`config.mk`:
```
export PLATFORM = ihp-sg13g2
export DESIGN_NAME = display_7_seg_scan_flat
export DESIGN_NICKNAME = d
export VERILOG_FILES = /design/src/rtl/display_pkg.sv /design/src/rtl/display_7_seg_scan_if.sv /design/src/rtl/display_7_seg_scan_hex_to_seg_lut.sv /design/src/rtl/display_7_seg_scan.sv /design/src/flat_wrapper.sv
export SDC_FILE = /design/constraint.sdc
export NUM_CORES = 1
export LEC_CHECK = 0
export BUFFER_PORTS_ARGS = -buffer_cell sg13g2_buf_2
export CORE_MARGIN = 20
export CORE_UTILIZATION = 41
export DETAILED_ROUTE_END_ITERATION = 10
export GPL_ROUTABILITY_DRIVEN = 0
export GPL_TIMING_DRIVEN = 0
export SYNTH_ARGS = -nofsm -noshare
export SYNTH_HDL_FRONTEND = slang
export SYNTH_SLANG_ARGS = --single-unit
```
`constraint.sdc`:
```
create_clock -name CLK -period 1.75 [get_ports CLK]
set_input_delay 0.175 -clock CLK [delete_from_list [all_inputs] [get_ports CLK]]
set_output_delay 0.175 -clock CLK [all_outputs]
set_load 0.01 [all_outputs]
```
`src/rtl/display_pkg.sv`:
```
// Shared constants for the 7-segment scan driver: segment byte type, the "all dark"
// pattern and the active-low hex glyph table indexed by nibble (bit order {g,f,e,d,c,b,a}).
package display_pkg;

    typedef logic [7:0] seg_t;

    localparam seg_t SEG_OFF = 8'hFF;

    localparam logic [6:0] HEX_SEG_TABLE [16] = '{
        7'h40, 7'h79, 7'h24, 7'h30,
        7'h19, 7'h12, 7'h02, 7'h78,
        7'h00, 7'h10, 7'h08, 7'h03,
        7'h46, 7'h21, 7'h06, 7'h0E
    };

endpackage

```
`src/rtl/display_7_seg_scan_if.sv`:
```
// Display-side bundle: status inputs from the core and the registered pin outputs.
interface display_7_seg_scan_if
    import display_pkg::*;
#(
    parameter int N_DIGITS = 4
);
    logic [4*N_DIGITS-1:0] value;
    logic [N_DIGITS-1:0]   dp;
    logic [N_DIGITS-1:0]   blank;
    logic [3:0]            bright;
    seg_t                  seg;
    logic [N_DIGITS-1:0]   digit;
    logic                  frame;

    modport master (
        output value, dp, blank, bright,
        input  seg, digit, frame
    );

    modport slave (
        input  value, dp, blank, bright,
        output seg, digit, frame
    );
endinterface

```
`src/rtl/display_7_seg_scan_hex_to_seg_lut.sv`:
```
// Combinational nibble to active-low 7-segment glyph lookup.
module hex_to_seg_lut
    import display_pkg::*;
(
    input  logic [3:0] nibble,
    output logic [6:0] seg_n
);
    assign seg_n = HEX_SEG_TABLE[nibble];
endmodule

```
`src/rtl/display_7_seg_scan.sv`:
```
// Time-multiplexed common-anode 7-segment driver with PWM brightness and frame snapshots.
// Optional leading-zero blanking is enabled by defining DISPLAY_7_SEG_LZB_EN.
module display_7_seg_scan
    import display_pkg::*;
#(
    parameter int N_DIGITS   = 4,
    parameter int PRESCALE_W = 12
)(
    input logic                 CLK,
    input logic                 RST,
    display_7_seg_scan_if.slave bus
);
    localparam int CUR_W = (N_DIGITS > 1) ? $clog2(N_DIGITS) : 1;
    localparam logic [CUR_W-1:0] LAST = CUR_W'(N_DIGITS - 1);

    logic [PRESCALE_W-1:0] cnt;
    logic [CUR_W-1:0]      cur;
    logic [3:0]            snib [N_DIGITS];
    logic [N_DIGITS-1:0]   sdp;
    logic [N_DIGITS-1:0]   sblank;
    logic [N_DIGITS-1:0]   slzb;
    logic [N_DIGITS-1:0]   lzb_next;
    logic                  tick;
    logic                  frame_tick;
    logic [3:0]            level;
    logic                  on;
    logic [6:0]            glyph_n;
    seg_t                  seg_q;
    logic [N_DIGITS-1:0]   digit_q;
    logic                  frame_q;

    assign tick       = &cnt;
    assign frame_tick = tick && (cur == LAST);
    assign level      = cnt[PRESCALE_W-1 -: 4];

    always_ff @(posedge CLK or posedge RST) begin
        if (RST) begin
            cnt <= '0;
            cur <= '0;
        end else begin
            cnt <= cnt + PRESCALE_W'(1);
            if (tick)
                cur <= (cur == LAST) ? '0 : cur + CUR_W'(1);
        end
    end

`ifdef DISPLAY_7_SEG_LZB_EN
    logic seen_nonzero;

    // Digit 0 is never hidden; higher digits hide until a non-zero nibble is seen from the top.
    always_comb begin
        lzb_next     = '0;
        seen_nonzero = 1'b0;
        for (int i = N_DIGITS - 1; i >= 1; i--) begin
            seen_nonzero = seen_nonzero | (bus.value[4*i +: 4] != 4'h0);
            lzb_next[i]  = !seen_nonzero;
        end
    end
`else
    assign lzb_next = '0;
`endif

    always_ff @(posedge CLK or posedge RST) begin
        if (RST) begin
            for (int i = 0; i < N_DIGITS; i++)
                snib[i] <= 4'h0;
            sdp    <= '0;
            sblank <= '0;
            slzb   <= '0;
        end else if (frame_tick) begin
            for (int i = 0; i < N_DIGITS; i++)
                snib[i] <= bus.value[4*i +: 4];
            sdp    <= bus.dp;
            sblank <= bus.blank;
            slzb   <= lzb_next;
        end
    end

    hex_to_seg_lut u_lut (
        .nibble (snib[cur]),
        .seg_n  (glyph_n)
    );

    assign on = (level <= bus.bright) && !sblank[cur] && !slzb[cur];

    // The last cycle of each slot (tick) keeps the anodes off so the next digit never ghosts.
    always_ff @(posedge CLK or posedge RST) begin
        if (RST) begin
            seg_q   <= SEG_OFF;
            digit_q <= '1;
            frame_q <= 1'b0;
        end else begin
            seg_q   <= on ? {~sdp[cur], glyph_n} : SEG_OFF;
            digit_q <= (on && !tick) ? ~(N_DIGITS'(1) << cur) : '1;
            frame_q <= frame_tick;
        end
    end

    assign bus.seg   = seg_q;
    assign bus.digit = digit_q;
    assign bus.frame = frame_q;
endmodule

```
`src/flat_wrapper.sv`:
```
// flat-port wrapper written by rule: the top's interface ports become plain ports
module display_7_seg_scan_flat import display_pkg::*;
#(
    parameter int N_DIGITS   = 4,
    parameter int PRESCALE_W = 12
)
  (CLK, RST, bus_value, bus_dp, bus_blank, bus_bright, bus_seg, bus_digit, bus_frame);
  display_7_seg_scan_if #(.N_DIGITS(N_DIGITS)) bus_i ();
  input logic CLK;
  input logic RST;
  input wire logic [$bits(bus_i.value)-1:0] bus_value;
  input wire logic [$bits(bus_i.dp)-1:0] bus_dp;
  input wire logic [$bits(bus_i.blank)-1:0] bus_blank;
  input wire logic [$bits(bus_i.bright)-1:0] bus_bright;
  output wire logic [$bits(bus_i.seg)-1:0] bus_seg;
  output wire logic [$bits(bus_i.digit)-1:0] bus_digit;
  output wire logic [$bits(bus_i.frame)-1:0] bus_frame;
  assign bus_i.value = bus_value;
  assign bus_i.dp = bus_dp;
  assign bus_i.blank = bus_blank;
  assign bus_i.bright = bus_bright;
  assign bus_seg = bus_i.seg;
  assign bus_digit = bus_i.digit;
  assign bus_frame = bus_i.frame;
  display_7_seg_scan #(.N_DIGITS(N_DIGITS), .PRESCALE_W(PRESCALE_W)) u_core (.CLK(CLK), .RST(RST), .bus(bus_i));
endmodule
```
After elaboration in Yosys (flattened, before gate mapping)
Memory sizes are Yosys's and may differ from the RTL's.
Index checks and enable logic that the tools add are counted.
Word-level totals
  flip-flop bits (word level): 51
  ROM bits: 112
  bits of input ports: 30
  output and inout port bits: 13
  memories: 1
Memories
  (name not given): words 16, bits a word 7, read ports 1, clocked after memory_dff 0, wr ports 0, RTL line display_7_seg_scan_hex_to_seg_lut.sv:8  | assign seg_n = HEX_SEG_TABLE[nibble];
Cells by class
  add/subtract/negate cells: 2
  $lt $le $gt $ge: 4
  eq/ne operators: 1
  shift operators: 1
  multiplexer cells: 14
  bitwise gates (word level): 4
  reduce and logical (&&, ||, !) cells: 8
Operators by type and width (number)
  $mux 7: 2
  $add 12x1->12 const B: 1
  $mux 4: 3
  $reduce_and 12->1: 1
  $bmux 4 s2: 1
  $mux 8: 1
  $bmux 1 s2: 3
  $ge 5x5->1 const B: 1
  $not 4->5: 1
  $le 4x4->1: 1
  $logic_and 1x1->1: 4
  $not 4->4: 1
  $shl 1x2->4 const A: 1
  $ge 3x3->1 const B: 1
  $logic_not 1->1: 3
  $lt 2x3->1 const B: 1
  $mux 1: 3
  $not 2->3: 1
  $add 2x1->2 const B: 1
  $eq 2x2->1 const B: 1
  $mux 2: 1
  $not 1->1: 1

Logic depth before layout (Yosys ltp)
Gate-level depths: netlist of the first run.
  depth after elaboration: 9
  mapped depth: 7
  mapped depth without buffers: 5

By module
Synthesis of the first run repeated with hierarchy kept, for this count alone.
Unflattened totals
  cells, all modules: 211
  area total of the unflattened synthesis: 4443.4 µm²
By module, submodules not included
  display_7_seg_scan: instances 1, cells each 177, area an instance 4077.0 µm²
  hex_to_seg_lut: instances 1, cells each 34, area an instance 366.4 µm²

Worst setup path before layout of the first run
OpenSTA, ideal clock, no wires.
  path type: register to register
  start point: reg u_core.cnt[0]
  end point: reg u_core.sdp[3]
  setup time: 0.118 ns
  data arrival time: 1.125 ns
  slack: 0.507 ns
  cell stages (with the launch flop): 8
  period minus slack after synthesis: 1.243 ns
  path through: dfrbpq_1 -> and4_2 -> nand4_1 -> nor2_1 -> nand3_1 -> buf_4 -> buf_16 -> mux2_1
On the way
  cells in the longest elaborated chain, start to end: 2
Ends and longest elaborated chain
  start: declaration: RTL line display_7_seg_scan.sv:16  | logic [PRESCALE_W-1:0] cnt;
  start signal: assignment: RTL line display_7_seg_scan.sv:41  | cnt <= cnt + PRESCALE_W'(1);
  $reduce_and 12->1: RTL line display_7_seg_scan.sv:32  | assign tick = &cnt;
  $logic_and 1x1->1: RTL line display_7_seg_scan.sv:33  | assign frame_tick = tick && (cur == LAST);
  end signal: assignment: RTL line display_7_seg_scan.sv:73  | sdp <= bus.dp;
  end: declaration: RTL line display_7_seg_scan.sv:19  | logic [N_DIGITS-1:0] sdp;
No other way between the ends.
A chain may end at the register's enable or synchronous reset.

Final worst setup path of the first run
  start point: reg u_core.cnt[0]
  end point: reg u_core.snib[0] (netlist name)
On the way
  cells in the longest elaborated chain, start to end: 2
Ends and longest elaborated chain
  $reduce_and 12->1: RTL line display_7_seg_scan.sv:32
  $logic_and 1x1->1: RTL line display_7_seg_scan.sv:33
  end signal: indexed assignment: RTL line display_7_seg_scan.sv:72  | snib[i] <= bus.value[4*i +: 4];
  end: declaration: RTL line display_7_seg_scan.sv:18  | logic [3:0] snib [N_DIGITS];
No other way between the ends.

==> results of run 1 <==
cell families after synthesis:
kind of cell	after synthesis
flops	51
compound gates	11
buf+inv	28
xor+xnor	13
simple gates	54
mux	30
power groups by stage:
stage	Sequential (mW)	Combinational, mW	Clock, mW
3_3_place_gp	1.62	0.102	0
6_report	1.59	0.110	0.454
3_5_place_dp	1.61	0.111	0
2_1_floorplan	1.61	0.0604	0
5_1_grt	1.59	0.121	0.507
4_1_cts	1.59	0.111	0.462
metrics by stage:
step	area, sq um	setup WS, ns	total power [mW]
after floorplan	4210	0.475	1.67
after global placement	4590	0.106	1.72
after detailed placement	4710	0.0711	1.72
after CTS	4860	0.0528	2.17
after global routing	4870	0.0114	2.22
final	4870	0.112	2.16
Yosys cell counts (4+ instances only):
| master | n | area (sq um) |
|---|---|---|
| a21oi_1 | 5 | 45.4 |
| dfrbpq_1 | 51 | 2500 |
| inv_1 | 21 | 114 |
| mux2_1 | 24 | 435 |
| mux4_1 | 6 | 229 |
| nand2_1 | 13 | 94.3 |
| nand2b_1 | 6 | 54.4 |
| nand3_1 | 5 | 45.4 |
| nor2_1 | 5 | 36.3 |
| nor3_1 | 7 | 63.5 |
| nor4_1 | 5 | 54.4 |
| xnor2_1 | 9 | 131 |
| xor2_1 | 4 | 58.1 |
critical path: stages (launching register included):
cell	delay, ns
dfrbpq_1	0.24
and4_2	0.24
nand4_1	0.21
nor2_2	0.14
nand3_1	0.10
buf_4	0.14
buf_16	0.09
buf_1	0.19
mux2_1	0.18
worst paths after layout:
check	from	to	slack, ns
max	u_core.cnt[0]	u_core.snib[0]	0.11
min	bus_blank[0]	u_core.sblank[0]	0.12
max reg2reg	u_core.cnt[0]	u_core.snib[0]	0.11
min reg2reg	u_core.cnt[7]	u_core.cnt[7]	0.29
max in group asynchronous	RST	u_core.bus.digit[3]	1.02
min in group asynchronous	RST	u_core.cnt[10]	0.43
cell type report:
class	instances	area, sq um
Clock inverter	5	27.2
Timing Repair Buffer	58	499
Inverter	21	114
Clock buffer	9	131
Buffer	7	138
Multi-Input combinational cell	108	1460
Fill cell	586	5040
Sequential cell	51	2500
metal layers:
metal,global-route usage,wire [um],share of wire
Metal2,0.122,3520,0.52
Metal3,0.0783,3090,0.46
Metal4,0.000712,102,0.015
Metal5,0,0,0
what timing repair did:
action,in CTS,in global routing
setup buffers,0,0
endpoints found under the setup margin,0,23
gates resized for setup,0,2
state kept, by name (all words and copies together), names as in the netlist:
register	count
u_core.bus.digit	4
u_core.bus.seg	8
u_core.snib	16
u_core.sblank	4
u_core.cur	2
u_core.bus.frame	1
u_core.cnt	12
u_core.sdp	4
cell usage in the layout (no fill, tap or decap):
master and count:
nor2_2 1, nor2_1 4, and3_1 1, or2_1 1
nand3_1 5, xor2_1 4, buf_16 2, a221oi_1 3
dfrbpq_1 51, a21oi_1 5, xnor2_1 9, and4_2 1
buf_1 17, inv_1 26, mux2_1 24, nand4_1 2
nor2b_1 3, buf_2 45, and2_1 3, nor3_1 7
nor4_1 5, mux4_1 6, nand2b_1 6, or4_1 1
nand3b_1 1, nand2_1 13, buf_4 10, o21ai_1 3
==> impl_metrics.tcl, run 1 <==
set metrics [dict create \
    clk_pin_slew_ns 0.05 \
    synth_comb_area_leader "multiplexers" \
    coreArea_sq_um 9910 \
    grt_max_degree 9 \
    critPathLaunchType "flop" \
    dieArea_sq_um 20000 \
    cts-hold-fix-buffers 0 \
    drv_cap 0 \
    reg2reg_depth 8 \
    setup_tns_ns 0 \
    fin_crit_ns 1.64 \
    required_ns 1.87 \
    cp.arrival_ns 1.76 \
    drt_iter0_drc 48 \
    n_antenna_cell 0 \
    report.final.hold_viol_count 0 \
    grt_use_total 0.0488 \
    num_io_pins 43 \
    dp_hpwl_mm 5.22 \
    start_util 0.425 \
    yosysSeqAreaShare 0.594 \
    ys_warn_count 1 \
    syn_area_sq_um 4210 \
    die_w_um 141 \
    switchingPower_mw 0.318 \
    fanout_violations 0 \
    final_nets 286 \
    clock_power_share 0.210 \
    io_buffer_count 42 \
    worstHoldPathType "in -> reg" \
    cts_tree "built" \
    cts_max_level 3 \
    syn_area_per_cell_sq_um 22.5 \
    cts_buffer_depth 2 \
    grt_pass1_wl_mm 10.3 \
    final_util 0.492 \
    worstSetupEndpointType "flop" \
    pwr-share-seq 0.739 \
    tightest_slew_ns 0.342 \
    drc 0 \
    power.ir.vdd_worst_uv 3270 \
    whs_ns 0.123 \
    sw_frac_of_total 0.148 \
    slew_headroom 0.864 \
    root_buffer "buf_4" \
    status "finished, final reports clean" \
    max_clock_freq_mhz 610 \
    clkLatencyLatePin_ns 0.24 \
    p_per_area_nw_per_um2 443 \
    areaGrowthSynthToFinish_pct 15.7 \
    num_vias 1528 \
    power_frac_comb 0.051 \
    first_pass_iters 4 \
    syn-num-nets 217 \
    num_rows 26 \
    nWellTaps 0 \
    synth_xor_area_frac 0.0448 \
    finClkSkew_ns 0.00474 \
    synth.distinct_cells 27 \
    synth_compound_area_frac 0.0276 \
    rsz0062_at_grt "false" \
    overflow 0 \
    cts_sinks 51 \
    placed_cells 245 \
    wirelength_mm 6.72 \
    ant_nets 0 \
    hold_depth 2 \
    synthFlopType "dfrbpq_1" \
    fin_cells 259 \
    finalSetupViolCount 0 \
    synthSimpleGateAreaFrac 0.116 \
    wl_per_cell_um 25.9 \
    cts-buffers-inserted 9 \
    min_period_over_period 0.936 \
    synthMuxAreaShare 0.158 \
    synth-seq-cells 51 \
    p_int_mw 1.84 \
    cp_max_fo 8 \
    die_y_um 141 \
    drive_gt1_frac 0.228 \
    via_per_inst 5.90 \
    leakagePower_nw 338 \
    path_class "reg -> reg" \
    antenna_found_initial 0 \
    grt_pass1_vias 1612 \
    finalMaxSlewViolations 0 \
    synth_cells 187 \
]
No activity file was read; power rests on OpenSTA's default activity.
==> inputs of run 2 (changes only) <==
--- a/config.mk
+++ b/config.mk
@@ -6,7 +6,6 @@
 export NUM_CORES = 1
 export LEC_CHECK = 0
 export BUFFER_PORTS_ARGS = -buffer_cell sg13g2_buf_2
-export CORE_MARGIN = 20
 export CORE_UTILIZATION = 41
 export DETAILED_ROUTE_END_ITERATION = 10
 export GPL_ROUTABILITY_DRIVEN = 0
==> run 2 against run 1 <==
  * Combinational power about the same
  * Global-route usage up 0.34 points
  * First-iteration DRC count up 73%
  * Routed wire length down 1.0%
  * Clock-buffer cell count unchanged
  * Clock power about the same
  * Power about the same
  * Critical path type unchanged
  * Non-clock buffer count unchanged
  * Largest power group unchanged
  * Critical endpoint is now u_core.sdp[3]
  * Core utilization unchanged
==> impl_metrics.tcl, run 2 (synthesis results as in run 1) <==
set metrics [dict create \
    fanout_violations 0 \
    via_per_inst 5.70 \
    antenna_found_initial 0 \
    cts_buffer_depth 2 \
    num_rows 26 \
    start_util 0.425 \
    reg2reg_depth 8 \
    finalSetupViolCount 0 \
    leakagePower_nw 344 \
    grt_pass1_wl_mm 10.3 \
    wirelength_mm 6.65 \
    final_common_cell "dfrbpq_1" \
    ant_nets 0 \
    worstPathCellList "and4_2 > nand4_1 > nor2_2 > nand3_1 > buf_4 > buf_16 > buf_1 > mux2_1" \
    wl_per_cell_um 25.7 \
    overflow 0 \
    dp_hpwl_mm 5.15 \
    num_vias 1477 \
    seq_area_sq_um 2500 \
    clk_pin_slew_ns 0.05 \
    final_util 0.492 \
    largest_reg_flops 16 \
    fin_crit_ns 1.56 \
    slew_headroom 0.863 \
    clock_power_share 0.210 \
    top_register "u_core.snib" \
    cts_sinks 51 \
    die_w_um 136 \
    areaGrowthSynthToFinish_pct 15.7 \
    cts_tree "built" \
    die_y_um 136 \
    hold_depth 2 \
    fin_cells 259 \
    critPathMaxStageDelay_ns 0.24 \
    drv_cap 0 \
    placed_cells 244 \
    drive_gt1_frac 0.228 \
    drc 0 \
    num_io_pins 43 \
    p_int_mw 1.84 \
    switchingPower_mw 0.317 \
    cts-hold-fix-buffers 0 \
    report.final.hold_viol_count 0 \
    grt_max_degree 9 \
    nWellTaps 0 \
    rsz0062_at_grt "false" \
    cpMaxStageDelayCell "dfrbpq_1" \
    setup_tns_ns 0 \
    sw_frac_of_total 0.147 \
    final_nets 286 \
    cts-buffers-inserted 9 \
    grt_pass1_vias 1596 \
    pwr-share-seq 0.740 \
    n_antenna_cell 0 \
    final_cell_mix "dfrbpq_1, buf_2, inv_1, mux2_1, buf_1" \
    cts_max_level 3 \
    fillCellCount 560 \
    dpl_cell_area_sq_um 4700 \
    worstHoldPathType "in -> reg" \
    finalMaxSlewViolations 0 \
    io_buffer_count 42 \
    finClkSkew_ns 0.00595 \
    max_clock_freq_mhz 643 \
    root_buffer "buf_4" \
    power_frac_comb 0.051 \
    path_class "reg -> reg" \
    clkLatencyLatePin_ns 0.24 \
    finish.instance_area_sq_um 4870 \
    coreArea_sq_um 9910 \
    grt_use_total 0.0523 \
    first_pass_iters 4 \
    multi_input_area_sq_um 1460 \
    dieArea_sq_um 18600 \
    p_per_area_nw_per_um2 442 \
    required_ns 1.87 \
    min_period_over_period 0.889 \
    power.ir.vdd_worst_uv 7680 \
    cp.arrival_ns 1.68 \
    cp_max_fo 8 \
    tightest_slew_ns 0.345 \
    worstSetupEndpointType "flop" \
    drt_iter0_drc 83 \
    status "finished, final reports clean" \
    critPathLaunchType "flop" \
]
[run 2: final cells by class]
type | instances | area share
Sequential cell | 51 | 0.513
Multi-Input combinational cell | 108 | 0.300
Timing Repair Buffer | 58 | 0.102
Buffer | 7 | 0.0283
Clock buffer | 9 | 0.0268
Inverter | 21 | 0.0235
Clock inverter | 5 | 0.00559
[run 2: what timing repair did]
item,in CTS,in global routing
setup buffers,0,1
resized for setup,0,2
setup endpoints to repair,0,23
[run 2: metrics by stage]
step	hold slack, ns	total power, mW	setup slack (ns)
floorplan	0.255	1.67	0.475
global placement	0.265	1.72	0.104
detailed placement	0.271	1.72	0.0721
CTS	0.116	2.17	0.0498
global route	0.104	2.22	0.0554
finish	0.123	2.15	0.194
[run 2: path summary, 6_finish.rpt]
path / startpoint / end / slack (ns)
hold / removal: bus_dp[1] / u_core.sdp[1] / 0.12
setup / recovery: u_core.cnt[0] / u_core.sdp[3] / 0.19
hold reg to reg: u_core.cnt[7] / u_core.cnt[7] / 0.29
max in group asynchronous: RST / u_core.cnt[3] / 0.85
min in group asynchronous: RST / u_core.cnt[6] / 0.35
setup reg to reg: u_core.cnt[0] / u_core.sdp[3] / 0.19
[run 2: layer usage]
metal,track usage,wire length (um)
Metal2,0.137,3720
Metal3,0.0791,2890
Metal4,0,43
Metal5,0,0
[run 2: power by group through the flow]
stage / clock network [mW] / logic [mW] / registers, mW
floorplan: 0 / 0.0604 / 1.61
global placement: 0 / 0.102 / 1.62
detailed placement: 0 / 0.110 / 1.61
CTS: 0.463 / 0.111 / 1.59
global route: 0.504 / 0.121 / 1.59
finish: 0.451 / 0.109 / 1.59
[run 2: critical path, delay by kind of cell, from the launching register on]
family	cells	cell delay, ns
muxes	1	0.18
buffers and inverters	3	0.42
and+or+nand+nor	4	0.60
DFF	1	0.24
==> inputs of run 3 (changes only) <==
--- a/config.mk
+++ b/config.mk
@@ -10,6 +10,7 @@
 export DETAILED_ROUTE_END_ITERATION = 10
 export GPL_ROUTABILITY_DRIVEN = 0
 export GPL_TIMING_DRIVEN = 0
+export PLACE_DENSITY = 0.65
 export SYNTH_ARGS = -nofsm -noshare
 export SYNTH_HDL_FRONTEND = slang
 export SYNTH_SLANG_ARGS = --single-unit
==> constraint.sdc (replaced) <==
create_clock -name CLK -period 1.3 [get_ports CLK]
set_input_delay 0.13 -clock CLK [delete_from_list [all_inputs] [get_ports CLK]]
set_output_delay 0.13 -clock CLK [all_outputs]
set_load 0.01 [all_outputs]
==> run 3 against run 2 <==
  * Design area grew 5.8%
  * Worst hold slack got worse by 0.043 ns
  * Power up 35%
  * Clock skew down 0.00059 ns
  * Via count grew 4.1%
  * Register-to-register slack worse by 0.15 ns
  * Critical path type unchanged
  * Sequential share of layout area shrank 2.6 points
  * Global-route usage grew 0.11 points
  * Routed wire length up 3.2%
  * Clock-buffer cell count stayed put
  * Combinational power is 39% higher
  * Maximum frequency increased by 24%
==> impl_metrics.tcl, run 3 (synthesis results as in run 1) <==
set metrics [dict create \
    final_common_cell "buf_2" \
    finalSetupViolCount 0 \
    die_y_um 136 \
    final_cell_mix "buf_2, dfrbpq_1, inv_1, mux2_1, buf_1" \
    min_period_over_period 0.966 \
    largest_reg_flops 16 \
    rsz0062_at_grt "true" \
    cts_max_level 3 \
    final_nets 301 \
    wl_per_cell_um 25.0 \
    tightest_slew_ns 0.226 \
    io_buffer_count 42 \
    status "finished, final reports clean" \
    overflow 0 \
    cts_tree "built" \
    grt_pass1_vias 1659 \
    r2r_end "u_core.sdp[3]" \
    hold_depth 2 \
    regToRegSetupSlack_ns 0.04 \
    die_w_um 136 \
    cts_sinks 51 \
    power.ir.vdd_worst_uv 4470 \
    p_per_area_nw_per_um2 564 \
    cts_buffer_depth 2 \
    grt_pass1_wl_mm 10.6 \
    required_ns 1.42 \
    drv_cap 0 \
    fanout_violations 0 \
    whs_ns 0.0797 \
    max_clock_freq_mhz 797 \
    wl_metal2_mm 3.88 \
    wirelength_mm 6.86 \
    coreArea_sq_um 9910 \
    finalPower_mw 2.90 \
    nWellTaps 0 \
    n_antenna_cell 0 \
    root_buffer "buf_4" \
    fin_crit_ns 1.26 \
    dieArea_sq_um 18600 \
    num_io_pins 43 \
    clkLatencyLatePin_ns 0.24 \
    grt_use_total 0.0534 \
    ant_nets 0 \
    leakagePower_nw 332 \
    drt_iter0_drc 70 \
    hold_end "u_core.snib[1]" \
    finClkSkew_ns 0.00536 \
    route.metal3.wl_mm 2.92 \
    drc 0 \
    worstSetupEndpointType "flop" \
    antenna_found_initial 0 \
    r2r-start "u_core.cnt[2]" \
    cp_max_fo 8 \
    dp_hpwl_mm 5.15 \
    areaGrowthSynthToFinish_pct 22.4 \
    finalMaxSlewViolations 0 \
    via_per_inst 5.61 \
    top_register "u_core.snib" \
    cp.arrival_ns 1.38 \
    start_util 0.425 \
    worstHoldPathType "in -> reg" \
    wl_metal4_um 56 \
    critPathLaunchType "flop" \
    drive_gt1_frac 0.277 \
    report.final.hold_viol_count 0 \
    path_class "reg -> reg" \
    slew_headroom 0.910 \
    cts-buffers-inserted 9 \
    min_from "bus_value[13]" \
    num_vias 1538 \
    grt_max_degree 9 \
    reg2reg_depth 8 \
    first_pass_iters 4 \
    num_rows 26 \
    clk_pin_slew_ns 0.05 \
]
[run 3: cell types whose count changed in the layout (fill, tap and decap cells not counted)]
cell      delta
buf_8        +3
nor3_1       -2
buf_2        +1
dfrbpq_2     +6
buf_4        +2
nand2b_1     -1
buf_1        +7
dfrbpq_1     -6
nand2b_2     +1
buf_16       +2
nor3_2       +2
[run 3: layer usage]
metal / GRT usage / up-vias / part of all wire
Metal1: - / 860 / -
Metal2: 0.139 / 664 / 0.57
Metal3: 0.0813 / 14 / 0.43
Metal4: 0 / 0 / 0.0082
Metal5: 0 / - / 0
[run 3: area by class of cell]
class | instances | area (sq um)
Buffer | 7 | 149
Timing Repair Buffer | 73 | 738
Clock buffer | 9 | 131
Inverter | 21 | 114
Clock inverter | 5 | 27.2
Sequential cell | 51 | 2510
Multi-Input combinational cell | 108 | 1480
Fill cell | 538 | 4760
[run 3: repair_timing]
item,CTS,global route
setup buffers,10,6
pin swaps,5,4
gates resized for setup,23,6
hold buffers,0,0
cloned,0,0
endpoints found under the setup margin,36,27
[run 3: per-stage QoR]
step / setup slack [ns] / cells / utilization / instance area (sq um) / setup TNS (ns)
floorplan: 0.0568 / 187 / - / 4210 / 0
detailed placement: -0.378 / 244 / 0.474 / 4700 / -9.55
global placement: -0.301 / 229 / 0.463 / 4590 / -17.94
global route: -0.0197 / 274 / 0.520 / 5150 / -0.140
finish: 0.0447 / 274 / 0.520 / 5150 / 0
CTS: 0.000770 / 268 / 0.508 / 5030 / 0
[run 3: worst max-delay path, cell delays in order, from the launching register on]
cell	delay [ns]
dfrbpq_2	0.19
and4_2	0.19
nand4_1	0.13
nor2_2	0.11
nand3_1	0.12
buf_8	0.12
buf_16	0.07
buf_16	0.07
mux2_1	0.13
[run 3: worst max path at each step]
stage / startpoint / endpoint / slack [ns] / cells past startpoint
after floorplan: u_core.cnt[0] / u_core.sdp[3] / 0.06 / 7
after global placement: RST / u_core.bus.seg[2] / -0.30 / 2
after detailed placement: u_core.cnt[0] / u_core.snib[0] / -0.38 / 8
after CTS: u_core.cnt[2] / u_core.sdp[3] / 0.0008 / 8
after global routing: u_core.cnt[2] / u_core.bus.frame / -0.02 / 6
final: u_core.cnt[2] / u_core.sdp[3] / 0.04 / 8
[run 3: power by group]
| group | switching, mW | total (mW) | internal (mW) |
|---|---|---|---|
| sequential | 0.0156 | 2.15 | 2.13 |
| clock | 0.338 | 0.605 | 0.267 |
| combinational | 0.0706 | 0.151 | 0.0804 |
